$ cat config.mk
export PLATFORM = asap7
export DESIGN_NAME = leve1_ma
export DESIGN_NICKNAME = d
export VERILOG_FILES = /design/src/rtl/leve1_ma.sv
export SDC_FILE = /design/constraint.sdc
export NUM_CORES = 1
export LEC_CHECK = 0
export BUFFER_PORTS_ARGS = -buffer_cell BUFx4_ASAP7_75t_R
export CORE_MARGIN = 1
export CORE_UTILIZATION = 50
export CORNER = TC
export CTS_CLUSTER_DIAMETER = 20
export DETAILED_ROUTE_END_ITERATION = 10
export GPL_TIMING_DRIVEN = 0
export PLACE_DENSITY = 0.76
export SLEW_MARGIN = 20
export SYNTH_ARGS = -nofsm -noshare
export SYNTH_HDL_FRONTEND = slang
export SYNTH_SLANG_ARGS = --single-unit
$ cat constraint.sdc
# times in ps, capacitances in fF
create_clock -name CLK -period 435 [get_ports CLK]
set_input_delay 43.5 -clock CLK [delete_from_list [all_inputs] [get_ports CLK]]
set_output_delay 43.5 -clock CLK [all_outputs]
set_load 5 [all_outputs]
$ cat src/rtl/leve1_ma.sv
// LEVE1 RV64 memory-access / writeback stage.
// Non-memory instructions retire one cycle after acceptance. Loads and stores
// run a request/grant/response transaction on the data bus while EX is stalled.
module leve1_ma #(
  parameter int XLEN = 64
) (
  input  logic            CLK,
  input  logic            RSTn,
  input  logic            EX_VALID,
  input  logic [XLEN-1:0] EX_PC,
  input  logic [31:0]     EX_INSTR,
  input  logic            EX_WE,
  input  logic [XLEN-1:0] EX_RD,
  input  logic [XLEN-1:0] EX_CSRD,
  input  logic [XLEN-1:0] EX_RS2,
  output logic            MA_READY,
  output logic            DMEM_REQ,
  output logic [XLEN-1:0] DMEM_ADDR,
  output logic            DMEM_WE,
  output logic [7:0]      DMEM_WSTRB,
  output logic [63:0]     DMEM_WDATA,
  input  logic            DMEM_GNT,
  input  logic            DMEM_RVALID,
  input  logic [63:0]     DMEM_RDATA,
  output logic            WB_VALID,
  output logic [XLEN-1:0] WB_PC,
  output logic [31:0]     WB_INSTR,
  output logic            WB_RF_WE,
  output logic [4:0]      WB_RD_ADDR,
  output logic [XLEN-1:0] WB_RD,
  output logic            WB_CSR_WE,
  output logic [11:0]     WB_CSR_ADDR,
  output logic [XLEN-1:0] WB_CSRD,
  output logic            WB_EXC,
  output logic [3:0]      WB_EXC_CAUSE
);

  localparam logic [6:0]  OPC_LOAD   = 7'b0000011;
  localparam logic [6:0]  OPC_STORE  = 7'b0100011;
  localparam logic [6:0]  OPC_SYSTEM = 7'b1110011;
  localparam logic [31:0] INSTR_MRET = 32'h30200073;

  typedef enum logic [1:0] {S_IDLE = 2'd0, S_REQ = 2'd1, S_WAIT = 2'd2} state_t;

  state_t r_state;
  state_t w_state_nxt;

  // Byte enables for an access of 2^size bytes starting at lane off.
  function automatic logic [7:0] store_strobe(input logic [1:0] size, input logic [2:0] off);
    logic [7:0] mask;
    case (size)
      2'd0:    mask = 8'h01;
      2'd1:    mask = 8'h03;
      2'd2:    mask = 8'h0F;
      default: mask = 8'hFF;
    endcase
    return mask << off;
  endfunction

  // Natural alignment check: halfword, word and doubleword need zero low bits.
  function automatic logic is_misaligned(input logic [1:0] size, input logic [2:0] off);
    logic mis;
    case (size)
      2'd0:    mis = 1'b0;
      2'd1:    mis = off[0];
      2'd2:    mis = |off[1:0];
      default: mis = |off;
    endcase
    return mis;
  endfunction

  // Sign/zero extension of lane-shifted load data selected by funct3.
  function automatic logic [63:0] load_extend(input logic [2:0] f3, input logic [63:0] d);
    logic [63:0] res;
    case (f3)
      3'b000:  res = {{56{d[7]}},  d[7:0]};
      3'b001:  res = {{48{d[15]}}, d[15:0]};
      3'b010:  res = {{32{d[31]}}, d[31:0]};
      3'b100:  res = {56'd0, d[7:0]};
      3'b101:  res = {48'd0, d[15:0]};
      3'b110:  res = {32'd0, d[31:0]};
      default: res = d;
    endcase
    return res;
  endfunction

  logic [6:0] w_opcode;
  logic [2:0] w_f3;
  logic       w_is_load;
  logic       w_is_store;
  logic       w_is_mem;
  logic       w_is_mret;
  logic       w_illegal;
  logic       w_misal;
  logic       w_accept;
  logic       w_start_bus;
  logic       w_done;

  assign w_opcode    = EX_INSTR[6:0];
  assign w_f3        = EX_INSTR[14:12];
  assign w_is_load   = (w_opcode == OPC_LOAD);
  assign w_is_store  = (w_opcode == OPC_STORE);
  assign w_is_mem    = w_is_load || w_is_store;
  assign w_is_mret   = (EX_INSTR == INSTR_MRET);
  assign w_illegal   = (w_is_load && (w_f3 == 3'b111)) || (w_is_store && w_f3[2]);
  assign w_misal     = is_misaligned(w_f3[1:0], EX_RD[2:0]);
  assign w_accept    = EX_VALID && MA_READY;
  assign w_start_bus = w_accept && w_is_mem && !w_illegal && !w_misal;
  assign w_done      = ((r_state == S_REQ) && DMEM_GNT && DMEM_RVALID) ||
                       ((r_state == S_WAIT) && DMEM_RVALID);

  logic [XLEN-1:0] r_pc;
  logic [31:0]     r_instr;
  logic [XLEN-1:0] r_addr;
  logic            r_we;
  logic [7:0]      r_wstrb;
  logic [63:0]     r_wdata;

  logic            r_wb_valid;
  logic [XLEN-1:0] r_wb_pc;
  logic [31:0]     r_wb_instr;
  logic            r_wb_rf_we;
  logic [4:0]      r_wb_rd_addr;
  logic [XLEN-1:0] r_wb_rd;
  logic            r_wb_csr_we;
  logic [11:0]     r_wb_csr_addr;
  logic [XLEN-1:0] r_wb_csrd;
  logic            r_wb_exc;
  logic [3:0]      r_wb_exc_cause;

  // State register for the bus transaction sequencer.
  always_ff @(posedge CLK or negedge RSTn) begin
    if (!RSTn) r_state <= S_IDLE;
    else       r_state <= w_state_nxt;
  end

  // Next state: a grant with a same-cycle response skips WAIT.
  always_comb begin
    w_state_nxt = r_state;
    case (r_state)
      S_IDLE:  if (w_start_bus) w_state_nxt = S_REQ;
      S_REQ:   if (DMEM_GNT) w_state_nxt = DMEM_RVALID ? S_IDLE : S_WAIT;
      S_WAIT:  if (DMEM_RVALID) w_state_nxt = S_IDLE;
      default: w_state_nxt = S_IDLE;
    endcase
  end

  // State-decoded handshake outputs; bus controls are only asserted in REQ.
  always_comb begin
    MA_READY   = (r_state == S_IDLE);
    DMEM_REQ   = (r_state == S_REQ);
    DMEM_WE    = 1'b0;
    DMEM_WSTRB = 8'h00;
    if (r_state == S_REQ) begin
      DMEM_WE    = r_we;
      DMEM_WSTRB = r_wstrb;
    end
  end

  // Latch memory requests and build the registered writeback bundle.
  always_ff @(posedge CLK or negedge RSTn) begin
    if (!RSTn) begin
      r_pc           <= '0;
      r_instr        <= '0;
      r_addr         <= '0;
      r_we           <= 1'b0;
      r_wstrb        <= '0;
      r_wdata        <= '0;
      r_wb_valid     <= 1'b0;
      r_wb_pc        <= '0;
      r_wb_instr     <= '0;
      r_wb_rf_we     <= 1'b0;
      r_wb_rd_addr   <= '0;
      r_wb_rd        <= '0;
      r_wb_csr_we    <= 1'b0;
      r_wb_csr_addr  <= '0;
      r_wb_csrd      <= '0;
      r_wb_exc       <= 1'b0;
      r_wb_exc_cause <= '0;
    end else begin
      r_wb_valid  <= 1'b0;
      r_wb_rf_we  <= 1'b0;
      r_wb_csr_we <= 1'b0;
      r_wb_exc    <= 1'b0;
      if (w_accept && !w_start_bus) begin
        r_wb_valid   <= 1'b1;
        r_wb_pc      <= EX_PC;
        r_wb_instr   <= EX_INSTR;
        r_wb_rd_addr <= EX_INSTR[11:7];
        if (w_is_mem) begin
          r_wb_exc       <= 1'b1;
          r_wb_exc_cause <= w_illegal ? 4'd2 : (w_is_load ? 4'd4 : 4'd6);
          r_wb_rd        <= '0;
        end else begin
          r_wb_rd       <= EX_RD;
          r_wb_rf_we    <= EX_WE && (EX_INSTR[11:7] != 5'd0);
          r_wb_csr_we   <= w_is_mret || (EX_WE && (w_opcode == OPC_SYSTEM) && (w_f3 != 3'b000));
          r_wb_csr_addr <= w_is_mret ? 12'h300 : EX_INSTR[31:20];
          r_wb_csrd     <= EX_CSRD;
        end
      end
      if (w_start_bus) begin
        r_pc    <= EX_PC;
        r_instr <= EX_INSTR;
        r_addr  <= EX_RD;
        r_we    <= w_is_store;
        r_wstrb <= w_is_store ? store_strobe(w_f3[1:0], EX_RD[2:0]) : 8'h00;
        r_wdata <= EX_RS2 << {EX_RD[2:0], 3'b000};
      end
      if (w_done) begin
        r_wb_valid   <= 1'b1;
        r_wb_pc      <= r_pc;
        r_wb_instr   <= r_instr;
        r_wb_rd_addr <= r_instr[11:7];
        r_wb_rf_we   <= !r_we && (r_instr[11:7] != 5'd0);
        r_wb_rd      <= r_we ? '0 : load_extend(r_instr[14:12], DMEM_RDATA >> {r_addr[2:0], 3'b000});
      end
    end
  end

  assign DMEM_ADDR    = {r_addr[XLEN-1:3], 3'b000};
  assign DMEM_WDATA   = r_wdata;
  assign WB_VALID     = r_wb_valid;
  assign WB_PC        = r_wb_pc;
  assign WB_INSTR     = r_wb_instr;
  assign WB_RF_WE     = r_wb_rf_we;
  assign WB_RD_ADDR   = r_wb_rd_addr;
  assign WB_RD        = r_wb_rd;
  assign WB_CSR_WE    = r_wb_csr_we;
  assign WB_CSR_ADDR  = r_wb_csr_addr;
  assign WB_CSRD      = r_wb_csrd;
  assign WB_EXC       = r_wb_exc;
  assign WB_EXC_CAUSE = r_wb_exc_cause;

endmodule

==> impl_metrics.py, run 1 <==
metrics = {
    "layout": {
        "final_cells": 5030,
        "area_growth_pct": 41.66,
        "layout_common_cells": "BUFx2 (885), BUFx4 (738), DFFASRHQNx1 (477), TIEHIx1 (477), INVx1 (458)",
        "finalNetCount": 5108,
        "n_antenna_cell": 0,
        "drive_gt1_frac": 0.4617,
        "final_common_cell": "BUFx2",
    },
    "critical_path": {
        "timing.rr.end": "WB_RD[2]",
        "crit_chain": "INVx1 -> AND3x1 -> OA21x2 -> NOR2x2 -> INVx3 -> BUFx2 -> BUFx3 -> OA21x2",
        "reg2reg_from": "r_state[0]",
        "path_class": "reg -> reg",
        "critPathLaunchType": "flop",
        "reg2reg_setup_slack_ps": 29,
        "crit_fanout": 10,
        "worstPathRequired_ps": 513,
        "end_kind": "flop",
        "path_common_cell": "OA21x2",
        "critical_path_arrival_ps": 484,
        "reg2regPathDepth": 8,
        "cp_slowest_cell": "DFFASRHQNx1",
        "slowest_delay_ps": 65,
    },
    "clock_network": {
        "htree_levels": 1,
        "clock_sinks": 477,
        "clockRootBuffer": "BUFx8",
        "path_clk_slew_ps": 23,
        "clockBufferDepth": 3,
        "cts_tree": "built",
        "cts_made_buffers": 28,
        "clk_latency_ps": 107,
    },
    "logic_synthesis": {
        "ys_warn_count": 1,
        "syn_area_sq_um": 391.6,
        "synth_top_area_frac": 0.4617,
        "ys_ff_latch": 477,
        "netlist_instances": 2892,
        "ys_types": 35,
        "seq_area_frac_synth": 0.4617,
        "synth_area_leaders": "DFFASRHQNx1 (46%), OA211x2 (6.7%), NAND2x1 (6.5%)",
        "synth_area_leader_cell": "DFFASRHQNx1",
        "avgSynthCellArea_sq_um": 0.1354,
    },
    "run_status": {
        "status": "completed",
    },
    "place": {
        "gp_congestion": 0.6361,
        "dp_hpwl_microns": 9992,
        "port_buffers": 739,
        "dpl.cell_count": 4374,
    },
    "sta": {
        "clock_skew_ps": 13.67,
        "rsz0062_at_grt": "false",
        "worst_pin_slew_ps": 233.8,
        "fin_hold_ws_ps": 2.380,
        "finalHoldViolations": 0,
        "finalCriticalPeriod_ps": 406.3,
        "min_period_over_period": 0.9341,
        "max_slew_margin": 0.2692,
        "report.final.slew_viol_count": 0,
        "fin_tns_setup_ps": 0,
        "finalSetupViolCount": 0,
        "clock.fmax_mhz": 2461,
    },
    "power": {
        "power.leakage_nw": 464.0,
        "ir_drop_mv": 4.250,
        "power.density_nw_per_um2": 6084,
    },
    "grt": {
        "grt_max_degree": 99,
        "grt_pass1_wl_microns": 19370,
        "grtUsageTotal": 0.1727,
        "grt-ovfl-total": 0,
        "first_global_vias": 32510,
    },
    "detailed_routing": {
        "via_per_inst": 7.297,
        "dr_wl_m3_microns": 6304,
        "drtIter0Drc": 1086,
        "route.vias.total": 36710,
        "totalWireLength_microns": 13410,
        "drt-m2-wl_microns": 4189,
        "drt-pass1-iter-count": 4,
        "final_antenna_net_count": 0,
        "wl_m4_microns": 2196,
        "post_drt_wl_per_cell_microns": 2.665,
        "drc": 0,
    },
    "floorplanning": {
        "die_x_microns": 29.99,
        "core_sq_um": 776.4,
        "io-pin-count": 746,
        "rows": 103,
        "die_height_microns": 29.99,
        "start_util": 0.5044,
        "die_area_sq_um": 899.1,
    },
    "job": {
        "max_cap_viol_count": 0,
    },
    "worst_hold_path": {
        "hold_depth": 4,
        "min-delay-start": "EX_INSTR[24]",
        "min_to": "r_instr[24]",
        "worstHoldPathType": "in -> reg",
    },
}
## metrics by stage
stage	util	instance area [sq um]	power, W	setup slack (ps)
after CTS	0.7130	553.6	0.003359	35.06
after floorplan	-	412.6	0.001841	93.02
after global routing	0.7145	554.7	0.003451	23.44
final	0.7145	554.7	0.003375	28.65
after global placement	0.6383	495.5	0.002228	-127.8
after detailed placement	0.6412	497.9	0.002231	37.99
## cell usage after synthesis
master / number
TIEHIx1: 1
OA211x2: 225
AND4x1: 2
AND3x1: 96
BUFx6f: 1
AO22x1: 14
OAI21x1: 42
BUFx3: 7
AND2x2: 130
AOI21x1: 143
OA22x2: 1
OR3x1: 62
NOR2x2: 1
INVx1: 458
OR2x2: 9
AO221x1: 69
BUFx2: 281
INVx3: 1
BUFx12f: 1
DFFASRHQNx1: 477
NAND2x1: 290
OR4x1: 39
TIELOx1: 1
AO21x1: 238
AOI211x1: 15
AO211x2: 9
NOR2x1: 111
AOI22x1: 9
AO222x2: 1
OAI22x1: 8
AO32x1: 4
OR5x1: 3
OA21x2: 128
BUFx4f: 8
AND5x1: 7
## worst max-delay path by stage
stage | from | to | slack, ps
5_1_grt | r_state[0] | WB_RD[2] | 23
6_report | r_state[0] | WB_RD[2] | 29
2_1_floorplan | r_addr[0] | WB_RD[21] | 93
4_1_cts | r_state[0] | WB_RD[3] | 35
3_3_place_gp | RSTn | WB_CSRD[21] | -128
3_5_place_dp | EX_INSTR[12] | WB_PC[14] | 38
## layout make-up
| cell class | instances | area (sq um) |
|---|---|---|
| fill | 3843 | 221.7 |
| sequential | 477 | 180.8 |
| multi-input combinational | 1656 | 168.2 |
| timing repair buffer | 1348 | 121.9 |
| buffer | 298 | 22.44 |
| tie | 482 | 21.08 |
| inverter | 459 | 20.11 |
| clock buffer | 41 | 10.92 |
| tap | 258 | 7.523 |
| clock inverter | 11 | 1.823 |
## repair_timing
item | in CTS | in global routing
setup buffers | 0 | 0
endpoints found under the hold margin | 528 | 18
endpoints found under the setup margin | 0 | 0
hold buffers | 588 | 16
## worst max-delay path, delay by kind of cell (launching register included)
family / cells / cell delay [ps]
AO/OA/AOI/OAI: 2 / 71
AND/OR/NAND/NOR: 2 / 78
flip-flops: 1 / 65
buffers and inverters: 4 / 154
## cells by family (layout without fill, tap and decap cells)
group,count (synthesis),after routing,share of synthesized area
and+or+nand+nor,750,750,0.1700
buffers and inverters,757,2157,0.1086
AOI/OAI and AO/OA,906,906,0.2594
DFF,477,477,0.4617
other,2,482,0.0002234
## flip-flops by register name, indices dropped and copies added, names as in the netlist, 12 cells and up
name         cells
DMEM_WDATA      64
WB_CSRD         64
WB_CSR_ADDR     12
WB_INSTR        32
WB_PC           64
WB_RD           64
r_addr          64
r_instr         32
r_pc            64
## metal layers
metal	GRT usage	vias to the layer above
M7	0	-
M6	0	0
M5	0.05000	6
M4	0.06598	559
M3	0.3463	3808
M2	0.3898	19560
M1	-	12780
## report_power, final
group | switching (W) | internal [W]
clock network | 0.000501 | 0.000547
logic | 0.000572 | 0.000515
registers | 0.0000729 | 0.00117
total | 0.00115 | 0.00223
No activity file was read; power rests on OpenSTA's default activity.
==> run 2, diff against run 1 <==
Settings changed: ABC_CLOCK_PERIOD_IN_PS from default to 435, GPL_TIMING_DRIVEN 0 to default.
==> run 2 against run 1 <==
  * Critical endpoint is now WB_RD[42]
  * Power down 2.1%
  * Clock skew down 0.39 ps
  * Critical path depth down 1
  * Design area down 2.9%
  * Sequential share of layout area up 0.97 points
  * Combinational power down 4%
  * Final cell count down 4.6%
  * Non-clock buffer count down 231
  * Critical path type unchanged
  * Largest power group unchanged
  * First-iteration DRC count down 12%
  * Worst hold slack better by 2.6 ps
  * Global-route usage down 1.6 points
  * Fmax down 3.3%
==> impl_metrics.py, run 2 (same netlist as run 1, synthesis figures left out) <==
metrics = {
    "critical_path": {
        "path_buf_inv": 2,
        "cp_slowest_cell": "DFFASRHQNx1",
        "end_kind": "flop",
        "crit_chain": "BUFx6f -> AND2x2 -> AO32x1 -> OA211x2 -> BUFx6f -> OR4x1 -> AO221x1",
        "critical_path_arrival_ps": 512,
        "slowest_delay_ps": 65,
        "critPathLaunchType": "flop",
        "path_class": "reg -> reg",
        "worstPathRequired_ps": 526,
        "path_common_cell": "BUFx6f",
        "critPathTopFamily": "simple AND/OR/NAND/NOR gates",
        "crit_fanout": 56,
    },
    "place": {
        "port_buffers": 740,
        "gp_congestion": 0.5908,
        "dpl.cell_count": 4119,
        "dp_hpwl_microns": 8268,
        "placed_area_sq_um": 479.2,
    },
    "layout": {
        "final_common_cell": "BUFx4",
        "area_growth_pct": 37.55,
        "drive_gt1_frac": 0.4342,
        "n_antenna_cell": 0,
        "finalNetCount": 4877,
        "post-route-cell-area_sq_um": 538.7,
        "layout_common_cells": "BUFx4 (739), BUFx2 (623), DFFASRHQNx1 (477), TIEHIx1 (477), INVx1 (457)",
        "final_cells": 4797,
    },
    "clock_network": {
        "cts_made_buffers": 28,
        "clock_sinks": 477,
        "clk_latency_ps": 106,
        "path_clk_slew_ps": 18,
        "clockBufferDepth": 3,
        "htree_levels": 1,
        "cts_tree": "built",
        "cts_resized": 0,
        "clockRootBuffer": "BUFx8",
    },
    "sta": {
        "worst_pin_slew_ps": 273.7,
        "fin_hold_ws_ps": 5.028,
        "max_slew_margin": 0.1446,
        "min_period_over_period": 0.9661,
        "finalCriticalPeriod_ps": 420.3,
        "finalHoldViolations": 0,
        "clock_skew_ps": 13.28,
        "clock.fmax_mhz": 2379,
        "finalSetupViolCount": 0,
        "rsz0062_at_grt": "false",
        "report.final.slew_viol_count": 0,
    },
    "detailed_routing": {
        "final_antenna_net_count": 0,
        "post_drt_wl_per_cell_microns": 2.555,
        "route.vias.total": 35130,
        "via_per_inst": 7.323,
        "drt-pass1-iter-count": 6,
        "drtIter0Drc": 956,
        "drc": 0,
        "totalWireLength_microns": 12260,
    },
    "floorplanning": {
        "die_area_sq_um": 899.1,
        "rows": 103,
        "die_x_microns": 29.99,
        "io-pin-count": 746,
        "core_sq_um": 776.4,
        "start_util": 0.5044,
        "die_height_microns": 29.99,
    },
    "grt": {
        "grt_max_degree": 189,
        "first_global_vias": 31070,
        "grt_pass1_wl_microns": 17970,
        "grtUsageTotal": 0.1572,
        "grt-ovfl-total": 0,
    },
    "job": {
        "max_cap_viol_count": 0,
    },
    "power": {
        "power.leakage_nw": 444.6,
        "power.density_nw_per_um2": 6132,
        "power.total_w": 0.003303,
        "ir_drop_mv": 4.379,
    },
    "run_status": {
        "status": "completed",
    },
    "worst_hold_path": {
        "worstHoldPathType": "in -> reg",
    },
}
-- run 2: cell count changes in the layout (fill, tap and decap cells not counted), moves of 3 or more --
cell and change:
BUFx10 +4, BUFx2 -262, BUFx3 +22, BUFx4f -8
BUFx6f +13, BUFx8 -3
-- run 2: path summary, 6_finish.rpt --
check	startpoint	cells past startpoint	slack, ps	endpoint
max in group asynchronous	RSTn	7	306	WB_PC[60]
max	r_addr[2]	7	15	WB_RD[42]
min reg2reg	r_instr[0]	1	54	r_instr[0]
max reg2reg	r_addr[2]	7	15	WB_RD[42]
min	EX_RD[0]	3	5	WB_EXC
min in group asynchronous	RSTn	5	11	DMEM_WDATA[59]
-- run 2: repair_timing --
action	CTS	global route
endpoints found under the hold margin	624	9
setup buffers	0	2
hold buffers	612	9
endpoints found under the setup margin	0	14
-- run 2: power by group --
group	switching (W)	internal, W
Clock	0.000490	0.000521
Combinational	0.000557	0.000495
Sequential	0.0000727	0.00117
Total	0.00112	0.00218
-- run 2: cell type report --
type | instances | area [sq um]
clock buffer | 39 | 10.44
clock inverter | 11 | 1.648
fill | 3792 | 237.7
inverter | 459 | 20.14
multi-input combinational | 1656 | 168.2
sequential | 477 | 180.8
tap | 258 | 7.523
tie | 482 | 21.08
timing repair buffer | 1415 | 128.9
-- run 2: metal layers --
layer	wire [microns]	track usage
M2	3879	0.3579
M3	5784	0.3114
M4	1918	0.06085
M5	670	0.04670
M6	2	0
M7	0	0
-- run 2: stage by stage --
stage                     setup slack, ps  setup TNS (ps)  utilization
after CTS                           36.64               0       0.6903
after global routing                25.89               0       0.6938
final                               14.73               0       0.6938
after floorplan                     93.02               0            -
after detailed placement           -14.03          -73.11       0.6172
after global placement             -16.67          -92.58       0.6172
-- run 2: worst reg2reg max path, stage by stage, from the launching register on --
cell         delay [ps]
DFFASRHQNx1          65
BUFx6f               34
AND2x2               97
AO32x1               41
OA211x2              34
BUFx6f               32
OR4x1                74
AO221x1              30
==> run 3, diff against run 2 <==
Settings changed: MAX_ROUTING_LAYER from default to M5.
==> run 3 against run 2 <==
  * Sequential share of layout area is 0.29 points higher
  * Sequential cell count did not move
  * Non-clock buffer count fell by 58
  * Power decreased by 0.44%
  * Worst setup slack got worse by 5.4 ps
  * Global-route usage grew 4.6 points
  * Highest routed layer is now M5
  * Design area decreased by 0.87%
  * Critical endpoint is now r_addr[48]
  * Sequential power hardly changed
  * Final cell count decreased by 1.2%
==> impl_metrics.py, run 3 (same netlist as run 1, synthesis figures left out) <==
metrics = {
    "run_status": {
        "status": "completed",
    },
    "floorplanning": {
        "die_area_sq_um": 899.1,
        "die_x_microns": 29.99,
        "start_util": 0.5044,
        "io-pin-count": 746,
        "core_sq_um": 776.4,
        "die_height_microns": 29.99,
        "rows": 103,
    },
    "sta": {
        "finalSetupViolCount": 0,
        "setup_slack_ps": 9.301,
        "max_slew_margin": 0.08959,
        "fin_hold_ws_ps": 4.659,
        "min_period_over_period": 0.9786,
        "report.final.slew_viol_count": 0,
        "worst_pin_slew_ps": 291.3,
        "fin_tns_setup_ps": 0,
        "clock.fmax_mhz": 2349,
        "rsz0062_at_grt": "false",
        "finalCriticalPeriod_ps": 425.7,
        "clock_skew_ps": 10.56,
        "finalHoldViolations": 0,
    },
    "clock_network": {
        "clock_sinks": 477,
        "cts_setup_buffers": 0,
        "clockRootBuffer": "BUFx8",
        "clk_latency_ps": 102,
        "cts_made_buffers": 28,
        "path_clk_slew_ps": 20,
        "cts_tree": "built",
        "htree_levels": 1,
        "clockBufferDepth": 3,
        "holdBufCountCts": 561,
    },
    "layout": {
        "final_common_cell": "BUFx4",
        "finalNetCount": 4819,
        "final_cells": 4740,
        "post-route-cell-area_sq_um": 534.0,
        "n_antenna_cell": 0,
        "area_growth_pct": 36.36,
        "drive_gt1_frac": 0.4270,
        "layout_common_cells": "BUFx4 (739), BUFx2 (569), DFFASRHQNx1 (477), TIEHIx1 (477), INVx1 (457)",
    },
    "detailed_routing": {
        "wl_m4_microns": 1885,
        "via_per_inst": 7.291,
        "drt-m2-wl_microns": 3898,
        "totalWireLength_microns": 12140,
        "drtIter0Drc": 1074,
        "post_drt_wl_per_cell_microns": 2.560,
        "drc": 0,
        "drt-pass1-iter-count": 4,
        "route.vias.total": 34560,
        "final_antenna_net_count": 0,
        "dr_wl_m3_microns": 5680,
    },
    "critical_path": {
        "worstPathRequired_ps": 525,
        "path_class": "reg -> reg",
        "critical_path_arrival_ps": 515,
        "end_kind": "flop",
        "crit_fanout": 60,
        "critPathLaunchType": "flop",
        "reg2regPathDepth": 6,
    },
    "power": {
        "p_comb_frac": 0.317,
        "ir_drop_mv": 3.875,
        "switchingPower_w": 0.001126,
        "p_int_w": 0.002162,
        "power.leakage_nw": 436.2,
        "clock_power_share": 0.306,
        "switching_share": 0.3424,
        "pwr-share-seq": 0.377,
        "power.density_nw_per_um2": 6159,
    },
    "place": {
        "dp_hpwl_microns": 8255,
        "place_ws_ps": -16.21,
        "dpl.cell_count": 4118,
        "placed_area_sq_um": 479.3,
        "port_buffers": 740,
        "gp_congestion": 0.6565,
    },
    "grt": {
        "grt_max_degree": 189,
        "grt-ovfl-total": 0,
        "grt_pass1_wl_microns": 17800,
        "first_global_vias": 30570,
        "grtUsageTotal": 0.2033,
    },
    "job": {
        "max_cap_viol_count": 0,
    },
    "worst_hold_path": {
        "worstHoldPathType": "in -> reg",
        "hold_depth": 5,
    },
}
[run 3: layout make-up]
class                      instances  area, sq um
tap                              258        7.523
multi-input combinational       1656        168.2
inverter                         459        20.14
clock inverter                    14        1.837
tie                              482        21.08
clock buffer                      37        10.06
sequential                       477        180.8
fill                            3704        242.4
timing repair buffer            1357        124.4
[run 3: final timing paths]
path	from	end	slack [ps]
setup / recovery	r_state[1]	r_addr[48]	9
hold / removal	EX_PC[3]	WB_PC[3]	5
setup reg to reg	r_state[1]	r_addr[48]	9
hold reg to reg	r_instr[0]	r_instr[0]	55
max in group asynchronous	RSTn	r_pc[9]	334
min in group asynchronous	RSTn	DMEM_WDATA[19]	7
[run 3: power by group through the flow]
stage               logic (W)  registers [W]  clock network [W]
floorplan            0.000588        0.00125                  0
global placement     0.000926        0.00126                  0
detailed placement   0.000930        0.00126                  0
CTS                   0.00103        0.00124            0.00101
global route          0.00108        0.00124            0.00104
finish                0.00104        0.00124            0.00101
[run 3: worst max-delay path: stages, from the launching register on]
cell,delay (ps)
DFFASRHQNx1,95
AND3x1,50
NAND2x1,22
OR2x2,44
BUFx6f,32
BUFx24,44
AO21x1,46
[run 3: metrics by stage]
stage	total power [W]	util
2_1_floorplan	0.001841	-
3_3_place_gp	0.002187	0.6173
3_5_place_dp	0.002193	0.6173
4_1_cts	0.003273	0.6854
5_1_grt	0.003365	0.6878
6_report	0.003289	0.6878
[run 3: routing by layer]
layer,share of wire,up-vias,global-route usage
M1,-,12200,-
M2,0.32,18680,0.3582
M3,0.47,3155,0.3039
M4,0.16,526,0.05991
M5,0.055,0,0.04790
M6,0,0,-
M7,0,-,-
